[src/rtl/key_conditioner.sv]
// Per-key synchroniser, debouncer and edge/long-press/toggle generator for active-low push buttons.
// Every key channel is fully independent; all outputs are registered.
//
// state     | meaning
// ----------|--------------------------------------------------------------
// IDLE      | released and stable
// PRESS_CHK | synchronised input went low, counting stable low samples
// DOWN      | pressed and stable, hold counter running
// REL_CHK   | synchronised input went high, counting stable high samples
module key_conditioner #(
  parameter int NUM_KEYS          = 3,
  parameter int DEBOUNCE_CYCLES   = 1000000,
  parameter int LONG_PRESS_CYCLES = 50000000,
  parameter int CNT_W             = 32
) (
  input  logic                clk,
  input  logic                reset,
  input  logic [NUM_KEYS-1:0] key_n,
  output logic [NUM_KEYS-1:0] key_level,
  output logic [NUM_KEYS-1:0] key_press,
  output logic [NUM_KEYS-1:0] key_release,
  output logic [NUM_KEYS-1:0] key_long,
  output logic [NUM_KEYS-1:0] key_toggle
);

  typedef enum logic [1:0] {
    IDLE      = 2'd0,
    PRESS_CHK = 2'd1,
    DOWN      = 2'd2,
    REL_CHK   = 2'd3
  } state_e;

  localparam logic [CNT_W-1:0] DB_LAST = CNT_W'(DEBOUNCE_CYCLES - 1);
  localparam logic [CNT_W-1:0] LP_LAST = CNT_W'(LONG_PRESS_CYCLES - 1);
  localparam logic [CNT_W-1:0] LP_MAX  = CNT_W'(LONG_PRESS_CYCLES);
  localparam logic [CNT_W-1:0] ONE     = CNT_W'(1);

  for (genvar i = 0; i < NUM_KEYS; i++) begin : g_key
    logic             sync1_q, sync2_q;
    state_e           state_q;
    logic [CNT_W-1:0] dcnt_q, hcnt_q;
    logic             level_q, press_q, rel_q, long_q, tog_q;

    always_ff @(posedge clk) begin
      if (reset) begin
        // synchroniser resets to "released" so a held key is seen as a fresh press
        sync1_q <= 1'b1;
        sync2_q <= 1'b1;
        state_q <= IDLE;
        dcnt_q  <= '0;
        hcnt_q  <= '0;
        level_q <= 1'b0;
        press_q <= 1'b0;
        rel_q   <= 1'b0;
        long_q  <= 1'b0;
        tog_q   <= 1'b0;
      end else begin
        sync1_q <= key_n[i];
        sync2_q <= sync1_q;
        press_q <= 1'b0;
        rel_q   <= 1'b0;
        long_q  <= 1'b0;
        case (state_q)
          IDLE: begin
            if (!sync2_q) begin
              state_q <= PRESS_CHK;
              dcnt_q  <= '0;
            end
          end
          PRESS_CHK: begin
            if (sync2_q) begin
              state_q <= IDLE;
            end else if (dcnt_q == DB_LAST) begin
              state_q <= DOWN;
              press_q <= 1'b1;
              level_q <= 1'b1;
              tog_q   <= ~tog_q;
              hcnt_q  <= '0;
            end else begin
              dcnt_q <= dcnt_q + ONE;
            end
          end
          DOWN: begin
            if (sync2_q) begin
              state_q <= REL_CHK;
              dcnt_q  <= '0;
            end else if (hcnt_q != LP_MAX) begin
              // saturation at LP_MAX keeps key_long to one pulse per press
              hcnt_q <= hcnt_q + ONE;
              long_q <= (hcnt_q == LP_LAST);
            end
          end
          REL_CHK: begin
            if (!sync2_q) begin
              state_q <= DOWN;
            end else if (dcnt_q == DB_LAST) begin
              state_q <= IDLE;
              rel_q   <= 1'b1;
              level_q <= 1'b0;
            end else begin
              dcnt_q <= dcnt_q + ONE;
            end
          end
          default: state_q <= IDLE;
        endcase
      end
    end

    assign key_level[i]   = level_q;
    assign key_press[i]   = press_q;
    assign key_release[i] = rel_q;
    assign key_long[i]    = long_q;
    assign key_toggle[i]  = tog_q;
  end

endmodule

[config.mk]
export PLATFORM = asap7
export DESIGN_NAME = key_conditioner
export DESIGN_NICKNAME = d
export VERILOG_FILES = /design/src/rtl/key_conditioner.sv
export SDC_FILE = /design/constraint.sdc
export NUM_CORES = 1
export LEC_CHECK = 0
export BUFFER_PORTS_ARGS = -buffer_cell BUFx2_ASAP7_75t_R
export CAP_MARGIN = 20
export CORE_MARGIN = 0.5
export CORE_UTILIZATION = 35
export CORNER = BC
export DETAILED_ROUTE_END_ITERATION = 12
export GPL_ROUTABILITY_DRIVEN = 0
export SETUP_SLACK_MARGIN = 30.0
export SLEW_MARGIN = 10
export SYNTH_ARGS = -nofsm -noshare
export SYNTH_HDL_FRONTEND = slang
export SYNTH_SLANG_ARGS = --single-unit
[constraint.sdc]
# times in ps, capacitances in fF
create_clock -name clk -period 850 [get_ports clk]
set_input_delay 170 -clock clk [delete_from_list [all_inputs] [get_ports clk]]
set_output_delay 170 -clock clk [all_outputs]
set_load 2 [all_outputs]
[asap7_excerpts/config.mk]
# Excerpt of asap7/config.mk
# The design's config.mk overrides what is set with ?=.
export DONT_USE_CELLS          = *x1p*_ASAP7* *xp*_ASAP7*
export DONT_USE_CELLS          += SDF* ICG*
export MIN_ROUTING_LAYER       ?= M2
export MIN_CLK_ROUTING_LAYER   ?= M4
export MAX_ROUTING_LAYER       ?= M7
[asap7_excerpts/tech.lef]
# Excerpt of asap7/lef/asap7_tech_1x_201209.lef
LAYER M1
  TYPE ROUTING ;
  DIRECTION VERTICAL ;
  PITCH 0.036 ;
  WIDTH 0.018 ;
END M1
LAYER M2
  TYPE ROUTING ;
  DIRECTION HORIZONTAL ;
  WIDTH 0.018 ;
  PITCH 0.045 0.036 ;
END M2
LAYER M3
  TYPE ROUTING ;
  DIRECTION VERTICAL ;
  PITCH 0.036 ;
  WIDTH 0.018 ;
END M3
LAYER M4
  TYPE ROUTING ;
  DIRECTION HORIZONTAL ;
  PITCH 0.048 ;
  WIDTH 0.024 ;
END M4
LAYER M5
  TYPE ROUTING ;
  DIRECTION VERTICAL ;
  PITCH 0.048 ;
  WIDTH 0.024 ;
END M5
LAYER M6
  TYPE ROUTING ;
  DIRECTION HORIZONTAL ;
  PITCH 0.064 ;
  WIDTH 0.032 ;
END M6
LAYER M7
  TYPE ROUTING ;
  DIRECTION VERTICAL ;
  PITCH 0.064 ;
  WIDTH 0.032 ;
  TYPE ROUTING ;
  DIRECTION VERTICAL ;
END M7
# Excerpt of asap7/lef/asap7sc7p5t_28_R_1x_220121a.lef
SITE asap7sc7p5t
  CLASS CORE ;
  SIZE 0.054 BY 0.270 ;
END asap7sc7p5t
[asap7_excerpts/setRC.tcl]
# Excerpt of asap7/setRC.tcl
# Resistance in kohm and capacitance in fF, per um of wire. Final timing uses extracted values instead.
set_layer_rc -layer M2 -resistance 4.62311E-02 -capacitance 1.84542E-01
set_layer_rc -layer M3 -resistance 3.63251E-02 -capacitance 1.53955E-01
set_layer_rc -layer M4 -resistance 2.03083E-02 -capacitance 1.89434E-01
set_layer_rc -layer M5 -resistance 1.93005E-02 -capacitance 1.71593E-01
set_layer_rc -layer M6 -resistance 1.18619E-02 -capacitance 1.76146E-01
set_layer_rc -layer M7 -resistance 1.25311E-02 -capacitance 1.47030E-01
set_wire_rc -signal -resistance 3.23151E-02 -capacitance 1.73323E-01
set_wire_rc -clock -resistance 5.13971E-02 -capacitance 1.44549E-01
[asap7_excerpts/cells.lib]
/* Excerpt of the cell library that the flow read, with its values unchanged. It holds, for a
   selection of cell families, the type with the most total area after synthesis of run 1. Some
   cells of the worst setup path after layout of run 1 are included. Delay tables are given for some
   arcs of that path. Where several tables fit an arc's edges, the slowest sets its delay; tables
   that set no delay on this path are left out. All files have the units and conditions of the
   first. Everything else is left out. */
/* asap7/lib/NLDM/asap7sc7p5t_AO_RVT_FF_nldm_211120.lib.gz */
library (asap7sc7p5t_AO_RVT_FF_nldm_211120) {
  delay_model : table_lookup;
  capacitive_load_unit (1,ff);
  leakage_power_unit : "1pW";
  time_unit : "1ps";
  voltage_unit : "1V";
  input_threshold_pct_fall : 50;
  input_threshold_pct_rise : 50;
  nom_temperature : 0;
  nom_voltage : 0.77;
  output_threshold_pct_fall : 50;
  output_threshold_pct_rise : 50;
  slew_lower_threshold_pct_fall : 10;
  slew_lower_threshold_pct_rise : 10;
  slew_upper_threshold_pct_fall : 90;
  slew_upper_threshold_pct_rise : 90;
  operating_conditions (PVT_0P77V_0C) {
    process : 1;
    temperature : 0;
    voltage : 0.77;
  }
  lu_table_template (delay_template_7x7_x1) {
    variable_1 : input_net_transition;
    variable_2 : total_output_net_capacitance;
  }
  cell (AO32x1_ASAP7_75t_R) {
    area : 0.11664;
    pin (Y) {
      direction : output;
      function : "(A1 * A2 * A3) + (B1 * B2)";
      timing () {
        related_pin : "B1";
        timing_sense : positive_unate;
        timing_type : combinational;
        when : "(A1 * A2 * !A3 * B2)";
        cell_rise (delay_template_7x7_x1) {
          index_1 ("5, 10, 20, 40, 80, 160, 320");
          index_2 ("0.72, 1.44, 2.88, 5.76, 11.52, 23.04, 46.08");
          values ( \
            "16.8329, 19.613, 24.254, 32.4048, 47.7453, 77.9582, 138.234", \
            "18.3232, 21.0975, 25.7432, 33.883, 49.1919, 79.4527, 139.728", \
            "20.9916, 23.7609, 28.403, 36.5695, 51.9224, 82.1477, 142.43", \
            "25.0875, 27.9222, 32.6875, 40.9668, 56.3739, 86.591, 146.889", \
            "30.5432, 33.4858, 38.3202, 46.7112, 62.3064, 92.6008, 152.949", \
            "37.4331, 40.6787, 45.7846, 54.3027, 69.8692, 100.239, 161.05", \
            "45.7148, 49.4236, 55.0615, 64.0474, 79.7327, 110.122, 170.542" \
          );
        }
      }
    }
    pin (A1) {
      direction : input;
      capacitance : 0.555933;
    }
    pin (A2) {
      direction : input;
      capacitance : 0.469737;
    }
    pin (A3) {
      direction : input;
      capacitance : 0.517448;
    }
    pin (B1) {
      direction : input;
      capacitance : 0.485909;
    }
    pin (B2) {
      direction : input;
      capacitance : 0.443089;
    }
  }
}
/* asap7/lib/NLDM/asap7sc7p5t_INVBUF_RVT_FF_nldm_220122.lib.gz */
library (asap7sc7p5t_INVBUF_RVT_FF_nldm_211120) {
  cell (BUFx2_ASAP7_75t_R) {
    area : 0.0729;
    leakage_power () {
      value : 86.9786;
    }
    pin (Y) {
      direction : output;
      function : "A";
    }
    pin (A) {
      direction : input;
      capacitance : 0.577042;
    }
  }
}
/* asap7/lib/NLDM/asap7sc7p5t_OA_RVT_FF_nldm_211120.lib.gz */
library (asap7sc7p5t_OA_RVT_FF_nldm_211120) {
  lu_table_template (delay_template_7x7_x1) {
    variable_1 : input_net_transition;
    variable_2 : total_output_net_capacitance;
  }
  cell (OA21x2_ASAP7_75t_R) {
    area : 0.10206;
    pin (Y) {
      direction : output;
      function : "(A1 * B) + (A2 * B)";
      timing () {
        related_pin : "B";
        timing_sense : positive_unate;
        timing_type : combinational;
        when : "(A1 * !A2)";
        cell_rise (delay_template_7x7_x1) {
          index_1 ("5, 10, 20, 40, 80, 160, 320");
          index_2 ("1.44, 2.88, 5.76, 11.52, 23.04, 46.08, 92.16");
          values ( \
            "16.2206, 18.7715, 23.1502, 31.1067, 46.4611, 76.8978, 137.659", \
            "17.1387, 19.688, 24.067, 32.0298, 47.3849, 77.8255, 138.587", \
            "18.9316, 21.4773, 25.8598, 33.8223, 49.1643, 79.6105, 140.368", \
            "21.713, 24.3251, 28.7729, 36.8195, 52.1936, 82.6403, 143.418", \
            "25.7161, 28.3808, 32.8934, 40.9589, 56.4464, 86.9932, 147.727", \
            "31.0501, 33.8855, 38.5195, 46.6284, 62.1785, 92.6434, 153.608", \
            "37.5161, 40.666, 45.6937, 54.1401, 69.7116, 100.244, 161.192" \
          );
        }
      }
    }
    pin (A1) {
      direction : input;
      capacitance : 0.618357;
    }
    pin (A2) {
      direction : input;
      capacitance : 0.64849;
    }
    pin (B) {
      direction : input;
      capacitance : 0.636321;
    }
  }
  cell (OAI21x1_ASAP7_75t_R) {
    area : 0.11664;
    leakage_power () {
      value : 91.5746;
    }
    pin (Y) {
      direction : output;
      function : "(!A1 * !A2) + (!B)";
    }
    pin (A1) {
      direction : input;
      capacitance : 1.23921;
    }
    pin (A2) {
      direction : input;
      capacitance : 1.07892;
    }
    pin (B) {
      direction : input;
      capacitance : 1.37889;
    }
  }
}
/* asap7/lib/NLDM/asap7sc7p5t_SIMPLE_RVT_FF_nldm_211120.lib.gz */
library (asap7sc7p5t_SIMPLE_RVT_FF_nldm_250407) {
  cell (AND3x1_ASAP7_75t_R) {
    area : 0.08748;
    cell_leakage_power : 64.4823;
    leakage_power () {
      value : 64.4823;
    }
    pin (Y) {
      direction : output;
      function : "(A * B * C)";
    }
    pin (A) {
      direction : input;
      capacitance : 0.653322;
    }
    pin (B) {
      direction : input;
      capacitance : 0.612447;
    }
    pin (C) {
      direction : input;
      capacitance : 0.645417;
    }
  }
  cell (OR3x1_ASAP7_75t_R) {
    area : 0.08748;
    cell_leakage_power : 72.8067;
    leakage_power () {
      value : 72.8067;
    }
    pin (Y) {
      direction : output;
      function : "(A) + (B) + (C)";
    }
    pin (A) {
      direction : input;
      capacitance : 0.653695;
    }
    pin (B) {
      direction : input;
      capacitance : 0.613187;
    }
    pin (C) {
      direction : input;
      capacitance : 0.646268;
    }
  }
}
/* asap7/lib/NLDM/asap7sc7p5t_SEQ_RVT_FF_nldm_220123.lib */
library (asap7sc7p5t_SEQ_RVT_FF_nldm_220123) {
  cell (DFFHQNx1_ASAP7_75t_R) {
    area : 0.2916;
    leakage_power () {
      value : 150.698;
    }
    pin (QN) {
      direction : output;
      function : "IQN";
    }
    pin (CLK) {
      direction : input;
      capacitance : 0.52201;
    }
    pin (D) {
      direction : input;
      capacitance : 0.62135;
    }
    ff (IQN,IQNN) {
      clocked_on : "CLK";
      next_state : "!D";
    }
  }
}
# Word level (Yosys, flattened, before mapping)
# Index checks and enable logic that the tools add are counted.
# totals
reg_bits,219
latch_bits,0
ram_bits,0
mem_bits_ro,0
inputBits,5
output_inout_bits,15
word_cells,207
memories,0
# classes
n_addsub,6
mul,0
div_mod_pow,0
magnitude_cmp,0
n_eq_ne,48
shifts,0
mux,72
bitwise,18
reduce_logical,33
# ops
cell,n
$mux W32,27
$pmux W32 S4,3
$add A32 B1 Y32 const B,6
$pmux W32 S2,3
$eq A32 B20 Y1 const B,3
$eq A32 B26 Y1 const B,3
$ne A32 B26 Y1 const B,3
$ne A2 B2 Y1 const B,24
$mux W2,18
$reduce_and A5 Y1,6
$pmux W2 S4,3
$reduce_and A4 Y1,6
$ne A3 B3 Y1 const B,6
$not A1 Y1,18
$reduce_or A3 Y1,6
$mux W1,15
$eq A2 B2 Y1 const B,6
$reduce_bool A2 Y1,6
$reduce_or A4 Y1,3
$reduce_and A3 Y1,3
$eq A2 B1 Y1 const B,3
$logic_not A2 Y1,3
$pmux W1 S2,3

# Depth between registers and ports, before layout
# Gate-level depths: netlist of run 1.
# depth
ltp_word,4
ltp_mapped,10
depth_no_buf,7

# Worst setup path after synthesis of run 1
# Ideal clock, no wire load.
# synth_timing
path_type,input-to-reg
startpoint,input port reset
endpoint,register g_key[1].hcnt_q[9]
setup_ps,15.2
t_arrival_ps,299.2
required_ps,834.8
setup_slack_ps,535.6
path_stages,6
path_buffers,2
path_cell_list,BUFx2 INVx1 AND3x1 BUFx2 AND4x1 AO21x1
# synth_rtl
element,line_no,source
start: declaration,17,"input logic reset,"
end signal: assignment,89,hcnt_q <= hcnt_q + ONE;
end: declaration,41,"logic [CNT_W-1:0] dcnt_q, hcnt_q;"

# Cells and area after synthesis of run 1, for the excerpt's cell types
# synth_cells_by_type
cell,n,total_area_um2
DFFHQNx1,219,63.860
OAI21x1,79,9.215
AND3x1,98,8.573
OR3x1,98,8.573
BUFx2,78,5.686
OA21x2,36,3.674
AO32x1,7,0.816
other types (27),637,61.513
all cells,1252,161.911

# Cell delays on the worst setup path of the routed design of run 1
# Extracted parasitics: loads include the wires, and delays are computed at the effective capacitance, not at the whole load.
# layout_launch
path_type,input-to-reg
input_arrival_ps,170.0
# layout_arcs
cell,arc,edge_in_out,wire_delay_in_ps,in_slew_ps,load_cap_fF,arc_delay_ps
BUFx2,A->Y,fall->fall,0.0,0.1,28.82,35.5
INVx2,A->Y,fall->rise,3.9,85.8,22.06,56.0
BUFx3,A->Y,rise->rise,7.3,92.1,46.99,62.5
OA21x2,B->Y,rise->rise,8.4,108.5,19.86,51.1
AND4x1,D->Y,rise->rise,4.8,70.6,0.62,25.8
AO32x1,B1->Y,rise->rise,0.0,10.3,0.80,18.7
# layout_path_end
t_arrival_ps,444.4
required_ps,905.4
setup_slack_ps,461.1

==> results of run 1 <==
==> worst min-delay path by stage <==
stage                           startpoint                to  slack [ps]  depth (start not counted)
after floorplan           g_key[0].sync1_q  g_key[0].sync2_q          30                          1
after global routing      g_key[1].sync1_q  g_key[1].sync2_q          29                          1
after CTS                 g_key[1].sync1_q  g_key[1].sync2_q          28                          1
after detailed placement  g_key[0].sync1_q  g_key[0].sync2_q          31                          1
after global placement    g_key[1].sync1_q  g_key[1].sync2_q          31                          1
final                     g_key[1].sync1_q  g_key[1].sync2_q          27                          1
==> cells in the mapped netlist <==
library cell | n | share of area, %
AO33x2 | 5 | 0.45
AO31x2 | 1 | 0.14
AND4x1 | 37 | 2.3
OA31x2 | 1 | 0.14
OA21x2 | 36 | 2.3
NOR3x1 | 7 | 0.69
AO22x1 | 6 | 0.49
NAND2x1 | 61 | 3.3
AO21x1 | 64 | 3.5
XOR2x2 | 20 | 2.0
DFFHQNx1 | 219 | 39
AND3x1 | 98 | 5.3
OR4x1 | 71 | 4.5
OA211x2 | 24 | 1.7
OAI21x1 | 79 | 5.7
BUFx6f | 2 | 0.18
AND2x2 | 40 | 2.2
XNOR2x2 | 6 | 0.59
OR5x1 | 33 | 2.4
NAND3x1 | 2 | 0.20
BUFx2 | 78 | 3.5
AO32x1 | 7 | 0.50
OAI22x1 | 3 | 0.27
AOI211x1 | 12 | 1.3
AND3x2 | 1 | 0.063
INVx1 | 102 | 2.8
OR2x2 | 37 | 2.0
AOI221x1 | 4 | 0.50
AOI22x1 | 3 | 0.27
AOI21x1 | 32 | 2.3
NOR2x1 | 42 | 2.3
OR3x1 | 98 | 5.3
AND5x1 | 18 | 1.3
AO221x1 | 3 | 0.27
==> stage by stage <==
step / hold slack, ps / total power [uW] / std cells
after floorplan: 30.4 / 418 / 1252
after detailed placement: 30.6 / 419 / 1353
after global routing: 28.6 / 734 / 1377
final: 26.8 / 717 / 1377
after global placement: 30.7 / 419 / 1352
after CTS: 28.1 / 724 / 1377
==> layout make-up <==
cell class | instances | area share [%]
multi-input combinational | 851 | 52.1
sequential | 219 | 38.0
clock buffer | 21 | 3.04
tap | 158 | 2.74
inverter | 102 | 2.66
timing repair buffer | 23 | 1.10
clock inverter | 3 | 0.295
==> per-layer routing <==
metal | vias to the layer above | track usage [%] | share of wire, %
M1 | 4446 | - | -
M2 | 6202 | 16.2 | 44
M3 | 384 | 13.8 | 50
M4 | 47 | 1.03 | 5.1
M5 | 0 | 1.14 | 1.7
M6 | 0 | 0 | 0
M7 | - | 0 | 0
==> registers in the layout, indices dropped and copies added (netlist names) <==
signal / flops
g_key.state_q: 6
g_key.dcnt_q: 96
g_key.long_q: 3
g_key.sync1_q: 3
g_key.rel_q: 3
g_key.sync2_q: 3
g_key.hcnt_q: 96
g_key.level_q: 3
g_key.tog_q: 3
g_key.press_q: 3
==> cells by family after synthesis <==
group	share of synthesized area, %
AO/OA/AOI/OAI	19.8
XOR/XNOR	2.58
buffers and inverters	6.45
flip-flops	39.4
AND/OR/NAND/NOR	31.8
==> power by group through the flow <==
stage               clock (uW)  sequential [uW]  combinational [uW]
floorplan                    0              402                15.9
global placement             0              403                15.8
detailed placement           0              403                15.8
CTS                        317              391                15.8
global route               328              390                16.6
finish                     311              390                15.7
==> results.yml, run 1 <==
global_route:
  grt_pass1_wl_microns: 4710
  grt_overflow: 0
  grt_pass1_vias: 10137
  track_usage_pct: 6.65
  grt_max_degree: 57
worst_setup_path:
  regToRegEndpoint: "g_key[2].hcnt_q[28]"
  critPathTopFamily: "buffers and inverters"
  reg2reg_from: "g_key[2].hcnt_q[0]"
  slowest_stage: "BUFx3"
  reg2reg_depth: 7
  cp_max_fo: 56
  worst-endpoint-arrival_ps: 444
  crit_chain: "BUFx2, INVx2, BUFx3, OA21x2, AND4x1, AO32x1"
  ff2ff_setup_slack_ps: 513
  start_kind: "primary input"
  critPathKind: "in -> reg"
  critical-path-max-stage-delay_ps: 63
  cp.required_ps: 905
  endpoint: "g_key[2].dcnt_q[19]"
  cp-end-kind: "flip-flop"
  crit_buf_inv: 3
  crit_path_start: "reset"
  cp_num_cells: 6
finish:
  final_cell_mix: "DFFHQNx1, INVx1, OR3x1, AND3x1, OAI21x1"
  fillers: 2146
  drive_gt1_share_pct: 18.0
  layout_commonest_cell: "DFFHQNx1"
  area_growth_pct: 3.76
  layout.nets: 1216
  register_area_sq_um: 63.9
  post-route-util_pct: 36.7
  n_antenna_cell: 0
  multi_input_area_sq_um: 87.6
  stdcell_area_sq_um: 168
place:
  dpl-instance-area_sq_um: 162
  place_hpwl_microns: 1880
  io_buffers: 19
  dp_slack_ps: 391
detailed_routing:
  wl_m3_microns: 1410
  drt.antenna.violating_nets: 0
  dr.pass1.iters: 6
  drtIter0Drc: 288
  dr_wl_m4_microns: 144
  num_vias: 11079
  wl_m2_microns: 1240
  drc: 0
  drt_wl_total_microns: 2850
  wl_per_cell_microns: 2.07
  via_per_inst: 8.05
synthesis:
  syn_avg_cell_area_sq_um: 0.129
  synth_cell_types: 34
  synth_warnings: 1
  synth.cell_area_sq_um: 162
  ys_ff_latch: 219
  seq_area_frac_synth_pct: 39.4
  syn_inst: 1252
  syn_nets: 1257
pwr:
  p_int_uw: 559
  switchingPower_uw: 158
  peakVddDrop_v: 0.00273
  leakage_uw: 0.102
  seqPwrFrac_pct: 54.4
  clock_power_share_pct: 43.4
  pwr_density_cell_nw_per_um2: 4270
  p_comb_share_pct: 2.2
  swShare_pct: 22.0
die:
  chipHeight_microns: 22.5
  fp.dieArea_sq_um: 507
  die_w_microns: 22.5
  initial_utilization_pct: 35.4
  rows: 79
  coreArea_sq_um: 457
  io_pins: 20
clock_network:
  numCtsBuffers: 14
  cts_max_path_buffers: 3
  cts_setup_buffers: 0
  cts_root_buf: "BUFx8"
  cts_resized: 0
  cts_tree: "built"
  cts_sinks: 219
  ctsHoldBuffers: 0
  clkSlewWorstSetupHoldPaths_ps: 15
  clock_latency_ps: 66
  cts_max_level: 1
sta:
  worst_pin_slew_ps: 191
  max_freq_ghz: 2.57
  tns_ps: 0
  relSlewSlack_pct: 40.2
  fin_worst_skew_ps: 7.74
  slew_viol_final: 0
  fin_ws_ps: 461
  hold_violations: 0
  setup_viol: 0
  rsz0062_at_grt: "false"
  finalCritPeriodShare_pct: 45.8
  post-route-min-period_ps: 389
status:
  status: "finished, final reports clean"
worst_hold_path:
  hold_class: "reg -> reg"
run:
  cap_viol_max_count: 0
(Power assumes the default switching activity.)
==> inputs of run 2 (changes only) <==
- ABC_AREA: not set -> 1
- clock period: 850 -> 388 ps (I/O delays scaled with it)
==> run 2 against run 1 <==
Highest routed layer unchanged. Critical path type is now reg -> reg. Core utilization decreased by 0.54 points. Combinational power grew to 5.3 times the previous value. Global-route usage is 0.57 points higher. First-iteration DRC count decreased by 3.5%. Sequential power rose by 120%. Die area is 54% higher.
==> results.yml, run 2 <==
status:
  status: "finished, final reports clean"
sta:
  tns_ps: 0
  hold_violations: 0
  max_freq_ghz: 3.32
  finalCritPeriodShare_pct: 77.6
  setup_viol: 0
  rsz0062_at_grt: "false"
  slew_viol_final: 0
  relSlewSlack_pct: 57.2
  post-route-min-period_ps: 301
  fin_worst_skew_ps: 6.84
  fin_ws_ps: 87.1
  worst_pin_slew_ps: 137
place:
  io_buffers: 19
  place_hpwl_microns: 3470
  dp_slack_ps: 85.9
finish:
  area_growth_pct: 2.39
  layout_commonest_cell: "NAND2x1"
  n_antenna_cell: 0
  drive_gt1_share_pct: 13.7
  reg_top3: "g_key.dcnt_q: 96 flops, g_key.hcnt_q: 96 flops, g_key.state_q: 6 flops"
  layout.nets: 2221
  final_cell_mix: "NAND2x1, NOR2x1, INVx1"
pwr:
  peakVddDrop_v: 0.00414
  p_int_uw: 1280
  switchingPower_uw: 396
  swShare_pct: 23.7
  clock_power_share_pct: 43.9
  p_comb_share_pct: 5.0
  seqPwrFrac_pct: 51.1
  leakage_uw: 0.156
  pwr_density_cell_nw_per_um2: 6430
detailed_routing:
  dr.pass1.iters: 3
  drt_wl_total_microns: 4680
  wl_per_cell_microns: 1.89
  num_vias: 16773
  drc: 0
  drt.antenna.violating_nets: 0
  via_per_inst: 6.79
  drtIter0Drc: 278
synthesis:
  syn_inst: 2264
  syn_nets: 2269
  synth_compound_area_share_pct: 19.2
  yosysMostFrequentCell: "NAND2x1"
  synth_top_cells_by_area: "DFFHQNx1, NAND2x1, NOR2x1"
  synth_comb_area_leader: "simple AND/OR/NAND/NOR gates"
  synth-main-ff-cell: "DFFHQNx1"
  synth_warnings: 1
  synthArstFlopShare_pct: 0
  syn_avg_cell_area_sq_um: 0.112
  synthSimpleGateAreaFrac_pct: 44.5
  synthAdderAreaFrac_pct: 0
  ys_top_cells_by_count: "NAND2x1, NOR2x1, INVx1, DFFHQNx1, AOI21x1"
  synth_top_area_cell: "DFFHQNx1"
  synth_xor_area_share_pct: 2.33
  synth_cell_types: 35
  seq_area_frac_synth_pct: 25.1
  synth.cell_area_sq_um: 254
  ys_ff_latch: 219
  synth_top_area_share_pct: 25.1
die:
  io_pins: 20
  fp.dieArea_sq_um: 781
  chipHeight_microns: 27.9
  initial_utilization_pct: 35.4
  rows: 99
  coreArea_sq_um: 719
  die_w_microns: 27.9
worst_setup_path:
  start_kind: "flip-flop"
  cp_max_fo: 13
  cp-end-kind: "flip-flop"
  cp.required_ps: 443
  worst-endpoint-arrival_ps: 356
  critPathKind: "reg -> reg"
clock_network:
  clock_latency_ps: 67
  cts_tree: "built"
  cts_max_level: 1
  ctsHoldBuffers: 0
  cts_setup_buffers: 0
  cts_sinks: 219
  cts_root_buf: "BUFx8"
  numCtsBuffers: 15
  cts_resized: 0
  clkSlewWorstSetupHoldPaths_ps: 13
  cts_max_path_buffers: 3
global_route:
  grt_pass1_wl_microns: 7740
  track_usage_pct: 7.22
  grt_pass1_vias: 16126
  grt_max_degree: 41
  grt_overflow: 0
run:
  cap_viol_max_count: 0
worst_hold_path:
  hold_class: "in -> reg"
[run 2: changes by cell type in the layout (fill, tap and decap cells not counted), moves of 32 or more]
cell / previous run / this run
OR5x1: 33 / 1
OR4x1: 71 / 9
NAND3x1: 2 / 57
AND3x1: 98 / 49
INVx1: 101 / 244
AOI21x1: 32 / 206
NAND2x1: 61 / 473
AND2x2: 40 / 76
OAI21x1: 79 / 122
OR3x1: 98 / 14
NOR2x1: 42 / 429
[run 2: logic make-up (layout without fill, tap and decap cells)]
| logic type | after synthesis | count (layout) |
|---|---|---|
| AND/OR/NAND/NOR | 1205 | 1205 |
| flip-flops | 219 | 219 |
| buffers and inverters | 366 | 326 |
| XOR/XNOR | 37 | 37 |
| AO/OA/AOI/OAI | 437 | 437 |
[run 2: through the flow]
stage                     instances  instance area [sq um]  power [uW]  utilization (%)  hold slack [ps]
after floorplan                2264                    254         965                -             30.4
after global placement         2446                    254         966             35.4             30.8
after detailed placement       2447                    254         967             35.4             31.2
after CTS                      2472                    260        1690             36.2             20.7
after global routing           2472                    260        1720             36.2             21.1
final                          2472                    260        1670             36.2             25.1
[run 2: path summary, 6_finish.rpt]
check                                 startpoint  cells after the start  slack (ps)                  end
worst max register to register  g_key[1].sync2_q                      7          87  g_key[1].dcnt_q[28]
worst min register to register  g_key[2].sync1_q                      1          32     g_key[2].sync2_q
worst max-delay path            g_key[1].sync2_q                      7          87  g_key[1].dcnt_q[28]
worst min-delay path                    key_n[0]                      2          25     g_key[0].sync1_q
[run 2: power groups by stage]
stage / registers [uW] / clock network, uW / logic (uW)
after CTS: 856 / 750 / 84.2
after floorplan: 883 / 0 / 82.1
final: 856 / 735 / 83.2
after global routing: 854 / 776 / 87.6
after global placement: 883 / 0 / 82.8
after detailed placement: 883 / 0 / 84.0
[run 2: worst max-delay path, stage by stage, from the launching register on]
cell	delay, ps
DFFHQNx1	55
AND2x2	27
NOR2x1	21
INVx2	24
AO21x1	46
INVx1	75
OAI21x1	21
AOI21x1	13
[run 2: cell type report]
cell class | instances | area, sq um
repair buffers | 40 | 3.63
inverters | 261 | 11.8
multi-input cells | 1679 | 168
clock inverters | 2 | 0.248
fillers | 3486 | 459
flip-flops and latches | 219 | 63.9
well taps | 248 | 7.23
clock buffers | 23 | 5.61
[run 2: per-layer routing]
| layer | vias up | GRT usage (%) | wire length [microns] |
|---|---|---|---|
| M1 | 7007 | - | - |
| M2 | 9326 | 17.4 | 2010 |
| M3 | 395 | 15.7 | 2420 |
| M4 | 45 | 0.809 | 178 |
| M5 | 0 | 0.903 | 68 |
| M6 | 0 | 0 | 0 |
| M7 | - | 0 | 0 |
==> inputs of run 3 (changes only) <==
- clock period: 388 -> 280 ps (I/O delays scaled with it)
==> run 3 against run 2 <==
Cell area rose by 1.8%. Critical endpoint is now g_key[2].hcnt_q[29]. Core utilization grew 0.65 points. Register-to-register slack worse by 49 ps. Global-route usage up 0.11 points.
==> results.yml, run 3 (synthesis results as in run 2) <==
sta:
  fin_ws_ps: 38.1
  hold_violations: 0
  post-route-min-period_ps: 242
  tns_ps: 0
  finalCritPeriodShare_pct: 86.4
  fin_worst_skew_ps: 6.02
  rsz0062_at_grt: "true"
  worst_pin_slew_ps: 119
  relSlewSlack_pct: 62.8
  timing.hold.ws_ps: 6.64
  slew_viol_final: 0
  setup_viol: 0
  max_freq_ghz: 4.13
pwr:
  p_comb_share_pct: 5.2
  pwr_density_cell_nw_per_um2: 8730
  swShare_pct: 23.3
  seqPwrFrac_pct: 51.3
  leakage_uw: 0.163
  peakVddDrop_v: 0.00680
  p_int_uw: 1770
  switchingPower_uw: 538
  clock_power_share_pct: 43.5
worst_setup_path:
  cp.required_ps: 330
  crit_buf_inv: 2
  slowest_stage: "DFFHQNx2"
  worst-endpoint-arrival_ps: 291
  cp-end-kind: "flip-flop"
  crit_chain: "NOR2x1, NAND2x1, INVx1, NAND2x1, NOR2x1, NAND2x1, AOI21x1, NOR2x2, BUFx6f, NAND2x1, AOI21x1"
  cpMostUsedCell: "NAND2x1"
  critical-path-max-stage-delay_ps: 52
  critPathKind: "reg -> reg"
  cp_max_fo: 16
  critPathTopFamily: "simple AND/OR/NAND/NOR gates"
  start_kind: "flip-flop"
clock_network:
  cts_sinks: 219
  cts_max_path_buffers: 3
  clock_latency_ps: 64
  cts_max_level: 1
  clkSlewWorstSetupHoldPaths_ps: 13
  cts_root_buf: "BUFx8"
  cts_tree: "built"
  numCtsBuffers: 15
finish:
  post-route-util_pct: 36.9
  layout_commonest_cell: "NAND2x1"
  drive_gt1_share_pct: 16.0
  reg_top3: "g_key.dcnt_q: 96 flops, g_key.hcnt_q: 96 flops, g_key.state_q: 6 flops"
  area_growth_pct: 4.23
  final_cell_mix: "NAND2x1, NOR2x1, INVx1"
  fillers: 3544
  n_antenna_cell: 0
  layout.nets: 2267
  stdcell_area_sq_um: 265
detailed_routing:
  num_vias: 16924
  dr.pass1.iters: 4
  drt.antenna.violating_nets: 0
  wl_per_cell_microns: 1.90
  drtIter0Drc: 259
  drt_wl_total_microns: 4780
  drc: 0
  via_per_inst: 6.72
place:
  dpl-instance-area_sq_um: 258
  place_hpwl_microns: 3630
  io_buffers: 19
  dp_slack_ps: 22.7
run:
  cap_viol_max_count: 0
die:
  fp.dieArea_sq_um: 781
  coreArea_sq_um: 719
  rows: 99
  initial_utilization_pct: 35.4
  chipHeight_microns: 27.9
  die_w_microns: 27.9
  io_pins: 20
global_route:
  grt_overflow: 0
  track_usage_pct: 7.33
  grt_max_degree: 42
  grt_pass1_vias: 16257
  grt_pass1_wl_microns: 7820
status:
  status: "finished, final reports clean"
worst_hold_path:
  hold_class: "in -> reg"
-- run 3: cell count changes in the layout (fill, tap and decap cells not counted), moves of 2 or more --
cell,change
BUFx12,+2
BUFx6f,+7
NAND2x2,+4
NOR2x2,+3
DFFHQNx1,-5
NOR2x1,-3
NAND2x1,-4
DFFHQNx2,+5
BUFx3,+38
-- run 3: per-stage QoR --
| step | cells | power (uW) |
|---|---|---|
| final | 2517 | 2310 |
| after global routing | 2517 | 2370 |
| after CTS | 2516 | 2330 |
| after detailed placement | 2486 | 1340 |
| after global placement | 2486 | 1340 |
| after floorplan | 2264 | 1340 |
-- run 3: path summary, 6_finish.rpt --
check | from | to | slack (ps) | cells past startpoint
hold reg to reg | g_key[2].sync1_q | g_key[2].sync2_q | 31 | 1
setup / recovery | g_key[2].hcnt_q[23] | g_key[2].hcnt_q[29] | 38 | 11
setup reg to reg | g_key[2].hcnt_q[23] | g_key[2].hcnt_q[29] | 38 | 11
hold / removal | key_n[1] | g_key[1].sync1_q | 7 | 2
-- run 3: repair_timing --
item,4_1_cts,5_1_grt
resized for setup,0,15
setup buffers,5,1
setup endpoints to repair,19,80
pin swaps,2,2
hold endpoints to repair,1,0
hold buffers,1,0
-- run 3: power by group through the flow --
stage               Sequential (uW)  Clock (uW)  Combinational, uW
floorplan                      1220           0                114
global placement               1220           0                120
detailed placement             1220           0                120
CTS                            1190        1020                122
global route                   1180        1060                127
finish                         1190        1010                121
-- run 3: layout make-up --
cell class / instances / area (sq um) / area share [%]
multi-input combinational: 1679 / 168 / 63.5
sequential: 219 / 63.9 / 24.1
inverter: 261 / 11.8 / 4.45
timing repair buffer: 86 / 7.93 / 2.99
tap: 248 / 7.23 / 2.73
clock buffer: 23 / 5.64 / 2.13
clock inverter: 1 / 0.0729 / 0.0275
-- run 3: layer usage --
| metal | global-route usage [%] | vias to the layer above | wire length, microns |
|---|---|---|---|
| M3 | 16.1 | 443 | 2480 |
| M5 | 0.898 | 0 | 72 |
| M1 | - | 7098 | - |
| M2 | 17.4 | 9345 | 2020 |
| M7 | 0 | - | 0 |
| M6 | 0 | 0 | 0 |
| M4 | 0.868 | 38 | 205 |
